[config.mk]
export PLATFORM = ihp-sg13g2
export DESIGN_NAME = mmio_rd_arbiter_flat
export DESIGN_NICKNAME = d
export VERILOG_FILES = /design/src/rtl/mmio_rd_arbiter_if.sv /design/src/rtl/mmio_rd_arbiter.sv /design/src/flat_wrapper.sv
export SDC_FILE = /design/constraint.sdc
export NUM_CORES = 1
export LEC_CHECK = 0
export BUFFER_PORTS_ARGS = -buffer_cell sg13g2_buf_2
export CORE_MARGIN = 20
export CORE_UTILIZATION = 30
export CTS_CLUSTER_DIAMETER = 30
export DETAILED_ROUTE_END_ITERATION = 10
export PLACE_DENSITY = 0.61
export SYNTH_ARGS = -nofsm -noshare
export SYNTH_HDL_FRONTEND = slang
export SYNTH_SLANG_ARGS = --single-unit
[constraint.sdc]
create_clock -name clk -period 3.05 [get_ports clk]
set_input_delay 0.61 -clock clk [delete_from_list [all_inputs] [get_ports clk]]
set_output_delay 0.61 -clock clk [all_outputs]
set_load 0.02 [all_outputs]
[src/rtl/mmio_rd_arbiter_if.sv]
// ---------------------------------------------------------------------------
// mmio_rd_if
// One MMIO read channel: an AR request handshake plus an R data handshake.
//   master modport : drives arAddr/arWidth/arValid and rReady,
//                    receives arReady, rData and rValid.
//   slave  modport : the opposite direction.
// Parameters: ADDR_W (address width), DATA_W (read data width).
// arWidth is the access size in bytes (1/2/4) and is always 32 bits wide.
// ---------------------------------------------------------------------------
interface mmio_rd_if #(
    parameter int ADDR_W = 32,
    parameter int DATA_W = 32
);
    logic [ADDR_W-1:0] arAddr;
    logic [31:0]       arWidth;
    logic              arValid;
    logic              arReady;
    logic [DATA_W-1:0] rData;
    logic              rValid;
    logic              rReady;

    modport master (
        output arAddr, arWidth, arValid, rReady,
        input  arReady, rData, rValid
    );

    modport slave (
        input  arAddr, arWidth, arValid, rReady,
        output arReady, rData, rValid
    );
endinterface

[src/rtl/mmio_rd_arbiter.sv]
// ---------------------------------------------------------------------------
// mmio_rd_arbiter
// Shares the single MMIO read channel between instruction fetch (master 0)
// and load/store (master 1). One read is in flight at a time:
//   IDLE : pick a winner, accept it combinationally, latch its addr/width
//   ADDR : present the latched request to the slave until s.arReady
//   DATA : pass the slave R beat straight through to the granted master
//
// Ports:
//   clk      : clock, rising edge
//   reset    : asynchronous, active-low
//   m0, m1   : mmio_rd_if.slave  - requesting masters
//   s        : mmio_rd_if.master - shared downstream slave channel
//   busy     : high whenever the arbiter is not idle
//   grant_id : index of the current or most recently granted master
//
// Configuration macro:
//   MMIO_ARB_RR_EN defined   : round-robin on contention (the master not
//                              granted last wins; master 0 wins the first
//                              tie after reset)
//   MMIO_ARB_RR_EN undefined : fixed priority, master 1 wins contention
// ---------------------------------------------------------------------------
module mmio_rd_arbiter #(
    parameter int ADDR_W = 32,
    parameter int DATA_W = 32
) (
    input  logic      clk,
    input  logic      reset,
    mmio_rd_if.slave  m0,
    mmio_rd_if.slave  m1,
    mmio_rd_if.master s,
    output logic      busy,
    output logic      grant_id
);

    typedef enum logic [1:0] {
        IDLE = 2'd0,
        ADDR = 2'd1,
        DATA = 2'd2
    } state_e;

    state_e            state_q;
    logic [ADDR_W-1:0] addr_q;
    logic [31:0]       width_q;
    logic              grant_q;
    logic              ar_valid_q;
    logic              busy_q;
`ifdef MMIO_ARB_RR_EN
    logic              last_q;   // master granted by the last completed read
`endif

    logic              win_d;    // master that would be accepted this cycle
    logic              accept;
    logic              in_data;
    logic              r_done;

    // -----------------------------------------------------------------------
    // Arbitration decision (combinational; only consumed in IDLE)
    // -----------------------------------------------------------------------
    always_comb begin
        // NOTE: every always_comb output gets a default first so no path
        // leaves it unassigned, which would infer a latch.
        win_d = 1'b0;
        if (m0.arValid && m1.arValid) begin
`ifdef MMIO_ARB_RR_EN
            win_d = ~last_q;
`else
            win_d = 1'b1;
`endif
        end else begin
            win_d = m1.arValid;
        end
    end

    // Gating with reset keeps arReady low while reset is held even though
    // the acceptance path is combinational from arValid.
    assign accept  = reset && (state_q == IDLE) && (m0.arValid || m1.arValid);
    assign in_data = (state_q == DATA);
    assign r_done  = in_data && s.rValid && s.rReady;

    // -----------------------------------------------------------------------
    // Combinational handshake outputs
    // -----------------------------------------------------------------------
    always_comb begin
        m0.arReady = accept && !win_d;
        m1.arReady = accept &&  win_d;

        // R is a zero-latency pass-through; the non-granted side sees zeros.
        s.rReady   = in_data && (grant_q ? m1.rReady : m0.rReady);
        m0.rValid  = in_data && !grant_q && s.rValid;
        m1.rValid  = in_data &&  grant_q && s.rValid;
        m0.rData   = (in_data && !grant_q) ? s.rData : '0;
        m1.rData   = (in_data &&  grant_q) ? s.rData : '0;

        s.arAddr   = addr_q;
        s.arWidth  = width_q;
        s.arValid  = ar_valid_q;
        busy       = busy_q;
        grant_id   = grant_q;
    end

    // -----------------------------------------------------------------------
    // FSM with registered AR-side outputs
    // -----------------------------------------------------------------------
    // NOTE: sequential state uses non-blocking assignments so every register
    // samples the pre-edge value of every other register.
    always_ff @(posedge clk or negedge reset) begin
        if (!reset) begin
            state_q    <= IDLE;
            addr_q     <= '0;
            width_q    <= '0;
            grant_q    <= 1'b0;
            ar_valid_q <= 1'b0;
            busy_q     <= 1'b0;
`ifdef MMIO_ARB_RR_EN
            last_q     <= 1'b1;
`endif
        end else begin
            case (state_q)
                IDLE: begin
                    if (accept) begin
                        addr_q     <= win_d ? m1.arAddr  : m0.arAddr;
                        width_q    <= win_d ? m1.arWidth : m0.arWidth;
                        grant_q    <= win_d;
                        ar_valid_q <= 1'b1;
                        busy_q     <= 1'b1;
                        state_q    <= ADDR;
                    end
                end
                ADDR: begin
                    if (s.arReady) begin
                        ar_valid_q <= 1'b0;
                        state_q    <= DATA;
                    end
                end
                DATA: begin
                    if (r_done) begin
                        busy_q  <= 1'b0;
                        state_q <= IDLE;
`ifdef MMIO_ARB_RR_EN
                        last_q  <= grant_q;
`endif
                    end
                end
                default: begin
                    ar_valid_q <= 1'b0;
                    busy_q     <= 1'b0;
                    state_q    <= IDLE;
                end
            endcase
        end
    end

endmodule
[src/flat_wrapper.sv]
// flat-port wrapper written by rule: the top's interface ports become plain ports
module mmio_rd_arbiter_flat 
#(
    parameter int ADDR_W = 32,
    parameter int DATA_W = 32
)
  (clk, reset, busy, grant_id, m0_arAddr, m0_arWidth, m0_arValid, m0_rReady, m0_arReady, m0_rData, m0_rValid, m1_arAddr, m1_arWidth, m1_arValid, m1_rReady, m1_arReady, m1_rData, m1_rValid, s_arAddr, s_arWidth, s_arValid, s_rReady, s_arReady, s_rData, s_rValid);
  mmio_rd_if #(.ADDR_W(ADDR_W), .DATA_W(DATA_W)) m0_i ();
  mmio_rd_if #(.ADDR_W(ADDR_W), .DATA_W(DATA_W)) m1_i ();
  mmio_rd_if #(.ADDR_W(ADDR_W), .DATA_W(DATA_W)) s_i ();
  input  logic clk;
  input  logic reset;
  output logic busy;
  output logic grant_id;
  input wire logic [$bits(m0_i.arAddr)-1:0] m0_arAddr;
  input wire logic [$bits(m0_i.arWidth)-1:0] m0_arWidth;
  input wire logic [$bits(m0_i.arValid)-1:0] m0_arValid;
  input wire logic [$bits(m0_i.rReady)-1:0] m0_rReady;
  output wire logic [$bits(m0_i.arReady)-1:0] m0_arReady;
  output wire logic [$bits(m0_i.rData)-1:0] m0_rData;
  output wire logic [$bits(m0_i.rValid)-1:0] m0_rValid;
  input wire logic [$bits(m1_i.arAddr)-1:0] m1_arAddr;
  input wire logic [$bits(m1_i.arWidth)-1:0] m1_arWidth;
  input wire logic [$bits(m1_i.arValid)-1:0] m1_arValid;
  input wire logic [$bits(m1_i.rReady)-1:0] m1_rReady;
  output wire logic [$bits(m1_i.arReady)-1:0] m1_arReady;
  output wire logic [$bits(m1_i.rData)-1:0] m1_rData;
  output wire logic [$bits(m1_i.rValid)-1:0] m1_rValid;
  output wire logic [$bits(s_i.arAddr)-1:0] s_arAddr;
  output wire logic [$bits(s_i.arWidth)-1:0] s_arWidth;
  output wire logic [$bits(s_i.arValid)-1:0] s_arValid;
  output wire logic [$bits(s_i.rReady)-1:0] s_rReady;
  input wire logic [$bits(s_i.arReady)-1:0] s_arReady;
  input wire logic [$bits(s_i.rData)-1:0] s_rData;
  input wire logic [$bits(s_i.rValid)-1:0] s_rValid;
  assign m0_i.arAddr = m0_arAddr;
  assign m0_i.arWidth = m0_arWidth;
  assign m0_i.arValid = m0_arValid;
  assign m0_i.rReady = m0_rReady;
  assign m0_arReady = m0_i.arReady;
  assign m0_rData = m0_i.rData;
  assign m0_rValid = m0_i.rValid;
  assign m1_i.arAddr = m1_arAddr;
  assign m1_i.arWidth = m1_arWidth;
  assign m1_i.arValid = m1_arValid;
  assign m1_i.rReady = m1_rReady;
  assign m1_arReady = m1_i.arReady;
  assign m1_rData = m1_i.rData;
  assign m1_rValid = m1_i.rValid;
  assign s_arAddr = s_i.arAddr;
  assign s_arWidth = s_i.arWidth;
  assign s_arValid = s_i.arValid;
  assign s_rReady = s_i.rReady;
  assign s_i.arReady = s_arReady;
  assign s_i.rData = s_rData;
  assign s_i.rValid = s_rValid;
  mmio_rd_arbiter #(.ADDR_W(ADDR_W), .DATA_W(DATA_W)) u_core (.clk(clk), .reset(reset), .m0(m0_i), .m1(m1_i), .s(s_i), .busy(busy), .grant_id(grant_id));
endmodule
[ihp-sg13g2_excerpts/config.mk]
# Excerpt of ihp-sg13g2/config.mk
# A value set with ?= is a default, which the design's own settings replace.
export DONT_USE_CELLS += \
sg13g2_lgcp_1 \
sg13g2_sighold \
sg13g2_slgcp_1 \
sg13g2_dfrbp_2
export CORE_MARGIN ?= 17.5
export PLACE_DENSITY ?= 0.65
export MIN_ROUTING_LAYER    ?= Metal2
export MAX_ROUTING_LAYER    ?= Metal5
[ihp-sg13g2_excerpts/tech.lef]
# Excerpt of ihp-sg13g2/lef/sg13g2_tech.lef
LAYER Metal2
  TYPE ROUTING ;
  DIRECTION VERTICAL ;
  PITCH 0.48 ;
  WIDTH 0.20 ;
END Metal2
LAYER Metal3
  TYPE ROUTING ;
  DIRECTION HORIZONTAL ;
  PITCH 0.42 ;
  WIDTH 0.20 ;
END Metal3
LAYER Metal4
  TYPE ROUTING ;
  DIRECTION VERTICAL ;
  PITCH 0.48 ;
  WIDTH 0.20 ;
END Metal4
LAYER Metal5
  TYPE ROUTING ;
  DIRECTION HORIZONTAL ;
  PITCH 0.42 ;
  WIDTH 0.20 ;
END Metal5
# Excerpt of ihp-sg13g2/lef/sg13g2_stdcell.lef
SITE CoreSite
  CLASS CORE ;
  SIZE 0.48 BY 3.78 ;
END CoreSite
[ihp-sg13g2_excerpts/setRC.tcl]
# Excerpt of ihp-sg13g2/setRC.tcl
# Resistance in kohm and capacitance in pF, per um of wire. Final timing uses extracted values instead.
set_layer_rc -layer Metal2 -resistance 2.53519E-03 -capacitance 1.69121E-04
set_layer_rc -layer Metal3 -resistance 1.54329E-03 -capacitance 1.82832E-04
set_layer_rc -layer Metal4 -resistance 6.31424E-04 -capacitance 1.66454E-04
set_layer_rc -layer Metal5 -resistance 6.84051E-04 -capacitance 8.57431E-05
set_wire_rc -signal -resistance 2.07259E-03 -capacitance 1.73072E-04
set_wire_rc -clock -resistance 2.48603E-03 -capacitance 1.44812E-04
[ihp-sg13g2_excerpts/cells.lib]
/* Parts of the Liberty data used for synthesis and timing (excerpt, values as in the source).
   Cells: for some kinds of gate, the type with the most instances after synthesis of run 1. Some
   cells of the worst setup path after synthesis of run 1 are included. Some of that path's arcs
   have their delay table, in full. Everything else is left out. */
/* ihp-sg13g2/lib/sg13g2_stdcell_typ_1p20V_25C.lib */
library (sg13g2_stdcell_typ_1p20V_25C) {
  delay_model : table_lookup;
  capacitive_load_unit (1,pf);
  leakage_power_unit : "1pW";
  time_unit : "1ns";
  voltage_unit : "1V";
  nom_temperature : 25;
  nom_voltage : 1.2;
  operating_conditions (sg13g2_stdcell_typ_1p20V_25C) {
    process : 1;
    temperature : 25;
    voltage : 1.2;
  }
  lu_table_template (TIMING_DELAY_7x7ds1) {
    variable_1 : input_net_transition;
    variable_2 : total_output_net_capacitance;
  }
  cell (sg13g2_and2_1) {
    area : 9.072;
    cell_leakage_power : 137.61;
    pin (X) {
      direction : "output";
      function : "(A*B)";
    }
    pin (A) {
      direction : "input";
      capacitance : 0.00254256;
    }
    pin (B) {
      direction : "input";
      capacitance : 0.00253612;
    }
  }
  cell (sg13g2_and3_1) {
    area : 12.7008;
    pin (X) {
      direction : "output";
      function : "(A*B*C)";
      timing () {
        related_pin : "B";
        timing_sense : positive_unate;
        timing_type : combinational;
        cell_rise (TIMING_DELAY_7x7ds1) {
          index_1 ("0.0186, 0.0966, 0.174, 0.3294, 0.6408, 1.263, 2.5074");
          index_2 ("0.001, 0.0234, 0.039, 0.0648, 0.108, 0.18, 0.3");
          values ( \
            "0.0991048, 0.174572, 0.218677, 0.290269, 0.409874, 0.608918, 0.940411", \
            "0.129781, 0.205969, 0.250111, 0.321909, 0.441341, 0.640349, 0.971786", \
            "0.152556, 0.230409, 0.27465, 0.346648, 0.466386, 0.665333, 0.997062", \
            "0.186527, 0.267492, 0.311633, 0.383739, 0.503387, 0.701837, 1.03332", \
            "0.234867, 0.322889, 0.367178, 0.438386, 0.558913, 0.758174, 1.09012", \
            "0.300565, 0.402416, 0.448567, 0.520572, 0.640538, 0.838875, 1.17102", \
            "0.391261, 0.51569, 0.567002, 0.641074, 0.761564, 0.960369, 1.2917" \
          );
        }
      }
    }
    pin (A) {
      direction : "input";
      capacitance : 0.00253572;
    }
    pin (B) {
      direction : "input";
      capacitance : 0.00251441;
    }
    pin (C) {
      direction : "input";
      capacitance : 0.00252248;
    }
  }
  cell (sg13g2_buf_16) {
    area : 45.36;
    pin (X) {
      direction : "output";
      function : "A";
      timing () {
        related_pin : "A";
        timing_sense : positive_unate;
        timing_type : combinational;
        cell_rise (TIMING_DELAY_7x7ds1) {
          index_1 ("0.0186, 0.0966, 0.174, 0.3294, 0.6408, 1.263, 2.5074");
          index_2 ("0.001, 0.3744, 0.624, 1.0368, 1.728, 2.88, 4.8");
          values ( \
            "0.0559696, 0.129942, 0.174003, 0.246122, 0.366899, 0.567565, 0.901839", \
            "0.09361, 0.168776, 0.212744, 0.284899, 0.405533, 0.606663, 0.940961", \
            "0.118026, 0.195208, 0.238981, 0.311206, 0.431669, 0.632459, 0.966917", \
            "0.153532, 0.234971, 0.278392, 0.350112, 0.470125, 0.670778, 1.00496", \
            "0.20233, 0.294003, 0.336776, 0.408536, 0.527923, 0.72739, 1.06152", \
            "0.267844, 0.375442, 0.419163, 0.490642, 0.60992, 0.808407, 1.14129", \
            "0.357741, 0.487835, 0.534002, 0.609052, 0.728364, 0.926306, 1.25873" \
          );
        }
      }
    }
    pin (A) {
      direction : "input";
      capacitance : 0.0170499;
    }
  }
  cell (sg13g2_buf_8) {
    area : 23.5872;
    cell_leakage_power : 692.69;
    pin (X) {
      direction : "output";
      function : "A";
    }
    pin (A) {
      direction : "input";
      capacitance : 0.00856578;
    }
  }
  cell (sg13g2_dfrbpq_1) {
    area : 48.9888;
    cell_leakage_power : 510.516;
    pin (Q) {
      direction : "output";
      function : "IQ";
    }
    pin (CLK) {
      direction : "input";
      capacitance : 0.00276968;
    }
    pin (D) {
      direction : "input";
      capacitance : 0.00141962;
    }
    pin (RESET_B) {
      direction : "input";
      capacitance : 0.00508666;
    }
    ff (IQ,IQN) {
      clear : "RESET_B'";
      clocked_on : "CLK";
      next_state : "D";
    }
  }
  cell (sg13g2_inv_1) {
    area : 5.4432;
    cell_leakage_power : 63.0032;
    pin (Y) {
      direction : "output";
      function : "!(A)";
    }
    pin (A) {
      direction : "input";
      capacitance : 0.00286745;
    }
  }
  cell (sg13g2_mux2_1) {
    area : 18.144;
    cell_leakage_power : 246.339;
    pin (X) {
      direction : "output";
      function : "(!S*A0)+(S*A1)";
    }
    pin (A0) {
      direction : "input";
      capacitance : 0.00278055;
    }
    pin (A1) {
      direction : "input";
      capacitance : 0.00288461;
    }
    pin (S) {
      direction : "input";
      capacitance : 0.00505031;
    }
  }
  cell (sg13g2_or2_1) {
    area : 9.072;
    pin (X) {
      direction : "output";
      function : "(A+B)";
      timing () {
        related_pin : "A";
        timing_sense : positive_unate;
        timing_type : combinational;
        cell_rise (TIMING_DELAY_7x7ds1) {
          index_1 ("0.0186, 0.0966, 0.174, 0.3294, 0.6408, 1.263, 2.5074");
          index_2 ("0.001, 0.0234, 0.039, 0.0648, 0.108, 0.18, 0.3");
          values ( \
            "0.0563667, 0.122341, 0.165774, 0.237463, 0.357008, 0.555979, 0.887581", \
            "0.0935304, 0.160028, 0.203514, 0.275138, 0.394738, 0.594669, 0.925671", \
            "0.117497, 0.184864, 0.228309, 0.299867, 0.419418, 0.618627, 0.95038", \
            "0.152188, 0.221451, 0.264793, 0.336617, 0.45612, 0.655116, 0.987167", \
            "0.198737, 0.275622, 0.318411, 0.389313, 0.508599, 0.707384, 1.03908", \
            "0.261431, 0.350174, 0.393657, 0.464476, 0.583084, 0.781821, 1.1128", \
            "0.339497, 0.449747, 0.495955, 0.566761, 0.686559, 0.884863, 1.21571" \
          );
        }
      }
    }
    pin (A) {
      direction : "input";
      capacitance : 0.00246875;
    }
    pin (B) {
      direction : "input";
      capacitance : 0.00229712;
    }
  }
}
# Use of the excerpt's cells after synthesis of run 1
# synth_cell_usage
cell_type	n	area_um2
mux2_1	130	2358.7
dfrbpq_1	69	3380.2
and2_1	67	607.8
buf_8	12	283.0
inv_1	5	27.2
buf_16	3	136.1
and3_1	1	12.7
or2_1	1	9.1
types not in the excerpt (14)	27	263.0
all cells	315	7077.9

# Cell delays on the worst setup path before layout of run 1
# OpenSTA, ideal clock, no wires.
# synth_launch
kind	in2out
port_arrival_ns	0.6100
# synth_path_arcs
cell_type	arc	edges	input_transition_ns	load_cap_pF	cell_delay_ns
buf_8	A -> X	rise -> rise	0.0000	0.0180	0.0535
or2_1	A -> X	rise -> rise	0.0217	0.0089	0.0811
and3_1	B -> X	rise -> rise	0.0467	0.0087	0.1362
buf_8	A -> X	rise -> rise	0.0542	0.0522	0.0933
buf_16	A -> X	rise -> rise	0.0405	0.0754	0.0813
buf_16	A -> X	rise -> rise	0.0334	0.0433	0.0715
nor2b_1	B_N -> Y	rise -> rise	0.0254	0.0200	0.1862
# synth_capture
t_arrival_ns	1.3132
required_time_ns	2.4400
setup_slack_ns	1.1268

==> impl_results.md, run 1 <==
* Worst Hold Depth at 2
* Most frequent cells in the layout: buf_2 (303), mux2_1 (130), dfrbpq_1 (69), and2_1 (67), buf_1 (40)
* Worst R2R End: u_core.s.arAddr[2]
* HP Start: u_core.s.arValid
* Register-to-Register Path Depth at 5
* Slew Limit Headroom at 0.907
* Fin Setup TNS at 0 ns
* TritonCTS clock tree: done
* Multi-input logic area at 3160 µm²
* Overflow after GRT at 0
* WL/cell at 33.1 µm
* Largest net degree at the start of global routing at 17
* Flop-to-flop setup slack at 1.56 ns
* Hold-fix buffers, CTS at 0
* Fin crit share at 0.735
* RSZ-0062 raised after global routing: no
* Clk sink count at 69
* Seq/Total Area, Yosys at 0.478
* Die ar. at 37500 µm²
* First-pass GRT wire length at 30300 µm
* PD cells at 440 nW/µm²
* Gpl congestion at 0.608
* Die W at 194 µm
* Final net count at 821
* Sequential power share at 0.435
* Chip Height at 194 µm
* Internal at 3350 µW
* Startpoint types: flop
* Final WL at 21900 µm
* Starting Density at 0.314
* Leak at 0.847 µW
* Remaining antenna violation count at 0
* Max frequency at 446 MHz
* Post-synth cell types at 22
* Switching share of power at 0.269
* Detailed Route Iter0 Violations at 71
* Hold EP: u_core.s.arValid
* Vias at 3373
* Combinational power share at 0.321
* Syn Std Cell Area at 7080 µm²
* Post-CTS Setup Bufs at 0
* Critical Path RT at 2.44 ns
* Kind of end point of the critical path: output pin
* Core area at 22600 µm²
* Syn Area/Cell at 22.5 µm²
* Placed cell count at 634
* Register area at 3380 µm²
* Final setup fails at 0
* Peak supply drop at 0.00518 V
* Mapped Cells at 315
* Yosys warns at 1
* Commonest non-fill, non-tap cell in the layout: buf_2
* DR pass1 iterations at 4
* CP Data Arrival Time at 1.63 ns
* Dpl hpwl at 19000 µm
* Crit Path Category: flop to output pin
* Final core occ at 0.462
* Sw power at 1230 µW
* Final hold violations at 0
* # IOs at 304
* Clock transition at the registers of the reported paths at 0.03 ns
* Min-delay worst type: flop to flop
* Max-fanout violation count at 1
* Layout Skew at 0.0115 ns
* Cts repair resizes at 0
* Syn Nets at 483
* Fill cells at 1320
* Number of tapcells at 0
* TritonCTS buffer count at 17
* Layout area overhead at 47.2%
* Clock Path Buffers at 2
* I/O Buffers at 303
* Number of max-cap violations at 0
* Tot GR Track Use at 0.0752
* Initial antenna violation count at 0
* DRC at 0
* Failing checks: max-fanout violations
* DR vias/cell at 5.10
* Max FO, Critical Path at 8
* Clock power frac at 0.244
* Share of layout cells above drive strength 1 at 0.485
* Antenna diodes at 0
* #FFs+latches synth at 69
* Row count at 39
* Reg-to-Reg Start: u_core.state_q[0]
* H-tree depth at 4
* Vias in the first global route at 3773
* Fin cells at 662
* Worst-Margin Slew at 0.234 ns
* Slew Viols, Final at 0
* Tmin final at 2.24 ns
* CTS root buf: buf_8
* Status: complete, but fails checks
* Clock latency on the worst-skew pair at 0.29 ns
==> power groups by stage <==
| stage | sequential, µW | combinational [µW] | clock (µW) |
|---|---|---|---|
| 4_1_cts | 2010 | 1490 | 1150 |
| 3_5_place_dp | 2010 | 1490 | 0 |
| 5_1_grt | 2040 | 1570 | 1190 |
| 6_report | 1990 | 1470 | 1120 |
| 2_1_floorplan | 2220 | 698 | 0 |
| 3_3_place_gp | 2010 | 1480 | 0 |
==> routing by layer <==
metal / vias up / routed length [µm] / track usage
Metal4: 0 / 70 / 0
Metal3: 12 / 10400 / 0.124
Metal5: - / 0 / 0
Metal2: 1538 / 11400 / 0.183
Metal1: 1823 / - / -
==> critical path, cell delays in order, from the launching register on <==
cell,delay (ns)
dfrbpq_1,0.24
nand2b_1,0.16
nor2_1,0.20
buf_1,0.19
buf_1,0.14
buf_1,0.16
and2_1,0.13
buf_2,0.11
==> stage by stage <==
step | worst slack [ns] | area [µm²] | hold slack (ns) | total power [µW]
6_report | 0.807 | 10400 | 0.309 | 4590
5_1_grt | 0.611 | 10400 | 0.323 | 4800
4_1_cts | 0.788 | 10400 | 0.315 | 4650
3_5_place_dp | 0.994 | 9610 | 0.306 | 3500
3_3_place_gp | 1.04 | 9610 | 0.299 | 3480
2_1_floorplan | 1.13 | 7080 | 0.306 | 2920
==> registers in the layout, summed over array words and instances, names as in the netlist <==
name and count:
u_core.busy 1, u_core.s.arValid 1, u_core.s.arWidth 32, u_core.grant_id 1, u_core.s.arAddr 32, u_core.state_q 2
==> kinds of logic (layout without fill, tap and decap cells) <==
family / count (synthesis) / count (layout) / share of synthesized area
AND/OR/NAND/NOR: 79 / 79 / 0.101
buffers and inverters: 29 / 376 / 0.0756
AO/OA/AOI/OAI: 8 / 8 / 0.0123
flip-flops: 69 / 69 / 0.478
multiplexers: 130 / 130 / 0.333
==> worst max-delay path by stage <==
| stage | startpoint | end | depth (start not counted) |
|---|---|---|---|
| CTS | u_core.state_q[1] | m1_rData[11] | 7 |
| finish | u_core.state_q[1] | m1_rData[11] | 7 |
| detailed placement | m1_arValid | u_core.s.arAddr[20] | 7 |
| global placement | m1_arValid | u_core.s.arAddr[12] | 7 |
| floorplan | m1_arValid | m0_arReady | 7 |
| global route | u_core.state_q[1] | m1_rData[11] | 7 |
==> cell type report <==
class                      instances  share of cell area
multi-input combinational        217               0.304
sequential                        69               0.324
inverter                           5             0.00261
timing repair buffer             343               0.292
clock buffer                      17              0.0719
clock inverter                    11             0.00575
==> synthesized netlist by cell type <==
master    count  area, µm²
or2_1         1       9.07
inv_1         5       27.2
nand2b_1      2       18.1
a21o_1        3       38.1
nand3_1       1       9.07
a21oi_1       1       9.07
nand2_1       1       7.26
dfrbpq_1     69       3380
buf_8        12        283
o21ai_1       2       18.1
nor3_1        1       9.07
nor2_1        2       14.5
nor2b_1       2       18.1
mux2_1      130       2360
a22oi_1       2       21.7
buf_4         3       43.5
and3_1        1       12.7
buf_1         5       36.3
and2_1       67        608
nor2_2        1       10.9
buf_2         1       9.07
buf_16        3        136
(Power assumes the default switching activity.)
==> run 2: changes to the inputs <==
==> constraint.sdc (replaced) <==
create_clock -name clk -period 2.2 [get_ports clk]
set_input_delay 0.44 -clock clk [delete_from_list [all_inputs] [get_ports clk]]
set_output_delay 0.44 -clock clk [all_outputs]
set_load 0.02 [all_outputs]
==> impl_results.md, run 2 (synthesis gave the netlist of run 1 again) <==
* # IOs at 304
* Vias in the first global route at 3852
* Post-CTS Setup Bufs at 0
* TritonCTS buffer count at 17
* Peak supply drop at 0.0122 V
* Die W at 194 µm
* Detailed Route Iter0 Violations at 100
* Fin cells at 668
* Routed wl Metal3 at 10400 µm
* Number of tapcells at 0
* Tot GR Track Use at 0.0744
* Worst path buffer plus inverter count at 3
* Final setup fails at 0
* I/O Buffers at 303
* Remaining antenna violation count at 0
* Final hold violations at 0
* Placed cell count at 640
* Fin crit share at 0.882
* Gpl congestion at 0.612
* Cts repair resizes at 0
* Slew Viols, Final at 0
* TritonCTS clock tree: done
* DR vias/cell at 5.16
* Hold-fix buffers, CTS at 0
* Max FO, Critical Path at 8
* Hold Slack at 0.309 ns
* Max stage delay on crit path at 0.27 ns
* Row count at 39
* Overflow after GRT at 0
* H-tree depth at 4
* Max frequency at 516 MHz
* Clock latency on the worst-skew pair at 0.29 ns
* Clock transition at the registers of the reported paths at 0.03 ns
* Crit Path Category: flop to output pin
* RSZ-0062 raised after global routing: no
* Largest net degree at the start of global routing at 17
* Die ar. at 37500 µm²
* Share of layout cells above drive strength 1 at 0.484
* CP Data Arrival Time at 1.50 ns
* Chip Height at 194 µm
* Failing checks: max-fanout violations
* Commonest non-fill, non-tap cell in the layout: buf_2
* Wl on Metal2 at 11300 µm
* Number of max-cap violations at 0
* DRC at 0
* Crit path max-delay cell type: nor2_1
* Initial antenna violation count at 0
* Fill cells at 1303
* Metal4 routed WL at 94 µm
* CP top delay family: simple AND/OR/NAND/NOR gates
* CTS root buf: buf_8
* Tmin final at 1.94 ns
* DR pass1 iterations at 4
* Final net count at 827
* Final WL at 21800 µm
* Critical Path RT at 1.76 ns
* Slew Limit Headroom at 0.890
* Max-fanout violation count at 1
* Most frequent cells in the layout: buf_2 (305), mux2_1 (130), dfrbpq_1 (69), and2_1 (67), buf_1 (44)
* Antenna diodes at 0
* Vias at 3445
* Fin Setup TNS at 0 ns
* Min-delay worst type: flop to flop
* First-pass GRT wire length at 30300 µm
* Layout area overhead at 47.9%
* Status: complete, but fails checks
* Clock Path Buffers at 2
* Flop-to-flop setup slack at 0.81 ns
* PD cells at 608 nW/µm²
* Leak at 0.849 µW
* WL/cell at 32.6 µm
* Startpoint types: flop
* Crit path cell chain: nand2b_1, nor2_1, buf_2, buf_1, and2_1, buf_2
* Starting Density at 0.314
* Dpl hpwl at 18900 µm
* Most frequent CP cell: buf_2
* Clk sink count at 69
* Core area at 22600 µm²
* Worst-Margin Slew at 0.275 ns
* Kind of end point of the critical path: output pin
* Layout Skew at 0.00334 ns
-- run 2: per-layer routing --
metal / part of all wire / track usage / vias up
Metal1: - / - / 1837
Metal2: 0.52 / 0.179 / 1589
Metal3: 0.48 / 0.124 / 19
Metal4: 0.0043 / 0 / 0
Metal5: 0 / 0 / -
-- run 2: final cells by class --
class / instances / area, µm² / share of cell area
clock inverters: 11 / 59.9 / 0.00572
inverters: 5 / 27.2 / 0.00260
clock buffers: 17 / 749 / 0.0716
repair buffers: 349 / 3090 / 0.295
multi-input cells: 217 / 3160 / 0.302
flip-flops and latches: 69 / 3380 / 0.323
-- run 2: stage by stage --
step | power (µW) | utilization | worst slack (ns) | instance area (µm²)
6_report | 6370 | 0.464 | 0.260 | 10500
5_1_grt | 6650 | 0.464 | 0.0941 | 10500
4_1_cts | 6450 | 0.464 | 0.219 | 10500
3_5_place_dp | 4860 | 0.428 | 0.407 | 9660
3_3_place_gp | 4840 | 0.428 | 0.465 | 9660
2_1_floorplan | 4050 | - | 0.617 | 7080
-- run 2: final timing paths --
path / start / to / cells past startpoint
max: u_core.state_q[1] / m1_rData[12] / 6
min: u_core.s.arValid / u_core.s.arValid / 2
max reg2reg: u_core.state_q[0] / u_core.s.arWidth[18] / 5
min reg2reg: u_core.s.arValid / u_core.s.arValid / 2
max in group asynchronous: reset / u_core.s.arWidth[29] / 5
min in group asynchronous: reset / u_core.s.arAddr[4] / 2
-- run 2: power breakdown --
group	switching, µW	internal (µW)	total [µW]
combinational	1030	1000	2030
clock	454	1100	1560
sequential	226	2550	2780
-- run 2: tightest hold or removal path, cell delays in order (launching register included) --
cell and delay [ns]:
dfrbpq_1 0.19, nand2b_1 0.05, o21ai_1 0.04
==> run 3: changes to the inputs <==
--- a/config.mk
+++ b/config.mk
@@ -7,10 +7,11 @@
 export LEC_CHECK = 0
 export BUFFER_PORTS_ARGS = -buffer_cell sg13g2_buf_2
 export CORE_MARGIN = 20
-export CORE_UTILIZATION = 30
+export CORE_UTILIZATION = 44
 export CTS_CLUSTER_DIAMETER = 30
 export DETAILED_ROUTE_END_ITERATION = 10
-export PLACE_DENSITY = 0.61
+export PLACE_DENSITY = 0.84
 export SYNTH_ARGS = -nofsm -noshare
 export SYNTH_HDL_FRONTEND = slang
 export SYNTH_SLANG_ARGS = --single-unit
+export TNS_END_PERCENT = 1
==> impl_results.md, run 3 (synthesis gave the netlist of run 1 again) <==
* DR vias/cell at 5.21
* RSZ-0062 raised after global routing: no
* Largest net degree at the start of global routing at 17
* Overflow after GRT at 0
* H-tree depth at 4
* DR pass1 iterations at 4
* Min-delay worst type: input port to flop
* First-pass GRT wire length at 30300 µm
* Max FO, Critical Path at 8
* PD cells at 566 nW/µm²
* Die ar. at 27800 µm²
* Cts repair resizes at 0
* CTS root buf: buf_4
* Clock transition at the registers of the reported paths at 0.03 ns
* TritonCTS buffer count at 17
* Leak at 0.407 µW
* Wl on Metal2 at 10700 µm
* # IOs at 304
* I/O Buffers at 303
* Final hold violations at 0
* Final WL at 20900 µm
* Tmin final at 1.99 ns
* Layout Skew at 0.00412 ns
* CP Data Arrival Time at 1.55 ns
* Die W at 167 µm
* Final net count at 826
* Kind of end point of the critical path: output pin
* Number of tapcells at 0
* Clock Path Buffers at 2
* Slew Limit Headroom at 0.907
* Slew Viols, Final at 0
* Critical Path RT at 1.76 ns
* Fin cells at 667
* Gpl congestion at 0.727
* Place WS at 0.526 ns
* Clock latency on the worst-skew pair at 0.33 ns
* Fill cells at 737
* Starting Density at 0.464
* Routed wl Metal3 at 9860 µm
* Final core occ at 0.662
* Antenna diodes at 0
* Metal3 Usage GRT at 0.164
* Startpoint types: flop
* Number of max-cap violations at 0
* Post-route cell area at 10100 µm²
* Placed Area at 9650 µm²
* DRC at 0
* Row count at 32
* Failing checks: max-fanout violations
* WL/cell at 31.4 µm
* Detailed Route Iter0 Violations at 116
* Setup ws final at 0.213 ns
* Clk sink count at 69
* Dpl hpwl at 18500 µm
* Placed cell count at 639
* Status: complete, but fails checks
* Fin Setup TNS at 0 ns
* Initial antenna violation count at 0
* Metal4 routed WL at 370 µm
* Metal4 usage at 0.00129
* Max-fanout violation count at 1
* Hold-fix buffers, CTS at 0
* Fin crit share at 0.903
* Crit Path Category: flop to output pin
* TritonCTS clock tree: done
* Vias at 3473
* Commonest non-fill, non-tap cell in the layout: buf_2
* Worst-Margin Slew at 0.232 ns
* Peak supply drop at 0.00868 V
* Chip Height at 167 µm
* Final setup fails at 0
* Post-CTS Setup Bufs at 0
* Remaining antenna violation count at 0
* Max frequency at 503 MHz
* Vias in the first global route at 3771
* Core area at 15300 µm²
* Tot GR Track Use at 0.100
* Most frequent cells in the layout: buf_2 (306), mux2_1 (130), dfrbpq_1 (69), and2_1 (67), buf_1 (42)
* Top Usage Layer GRT: Metal2
* Share of layout cells above drive strength 1 at 0.486
* Metal2 GRT Util at 0.244
* Layout area overhead at 42.7%
==> run 3: critical path, stage by stage, from the launching register on <==
cell      delay, ns
dfrbpq_1       0.25
nand2b_1       0.16
nor2_1         0.23
buf_2          0.18
buf_1          0.16
and2_1         0.13
buf_2          0.11
==> run 3: metal layers <==
layer	share of wire	vias up
Metal3	0.47	45
Metal1	-	1831
Metal2	0.51	1597
Metal5	0	-
Metal4	0.018	0
==> run 3: through the flow <==
stage | total power (µW) | hold slack (ns)
after floorplan | 4050 | 0.306
after detailed placement | 4850 | 0.307
after global routing | 5980 | 0.291
final | 5720 | 0.303
after CTS | 5770 | 0.288
after global placement | 4800 | 0.297
==> run 3: cell type report <==
class	count	area (µm²)	area share
Clock inverter	11	59.9	0.00593
Multi-Input combinational cell	217	3160	0.313
Sequential cell	69	3380	0.335
Inverter	5	27.2	0.00269
Timing Repair Buffer	348	3080	0.305
Clock buffer	17	392	0.0388
==> run 3: final timing paths <==
kind	from	to	slack, ns	cells past startpoint
max	u_core.state_q[1]	m1_rData[24]	0.21	6
min	s_arReady	u_core.state_q[1]	0.30	3
max reg2reg	u_core.state_q[0]	u_core.s.arWidth[14]	0.91	5
min reg2reg	u_core.s.arValid	u_core.s.arValid	0.31	2
max in group asynchronous	reset	u_core.s.arAddr[4]	1.06	5
min in group asynchronous	reset	u_core.s.arWidth[26]	0.34	1
==> run 3: where the power goes <==
group / switching (µW) / total, µW / internal (µW)
Sequential: 215 / 2760 / 2550
Combinational: 1050 / 2050 / 1010
Clock: 345 / 907 / 561
Total: 1610 / 5720 / 4120
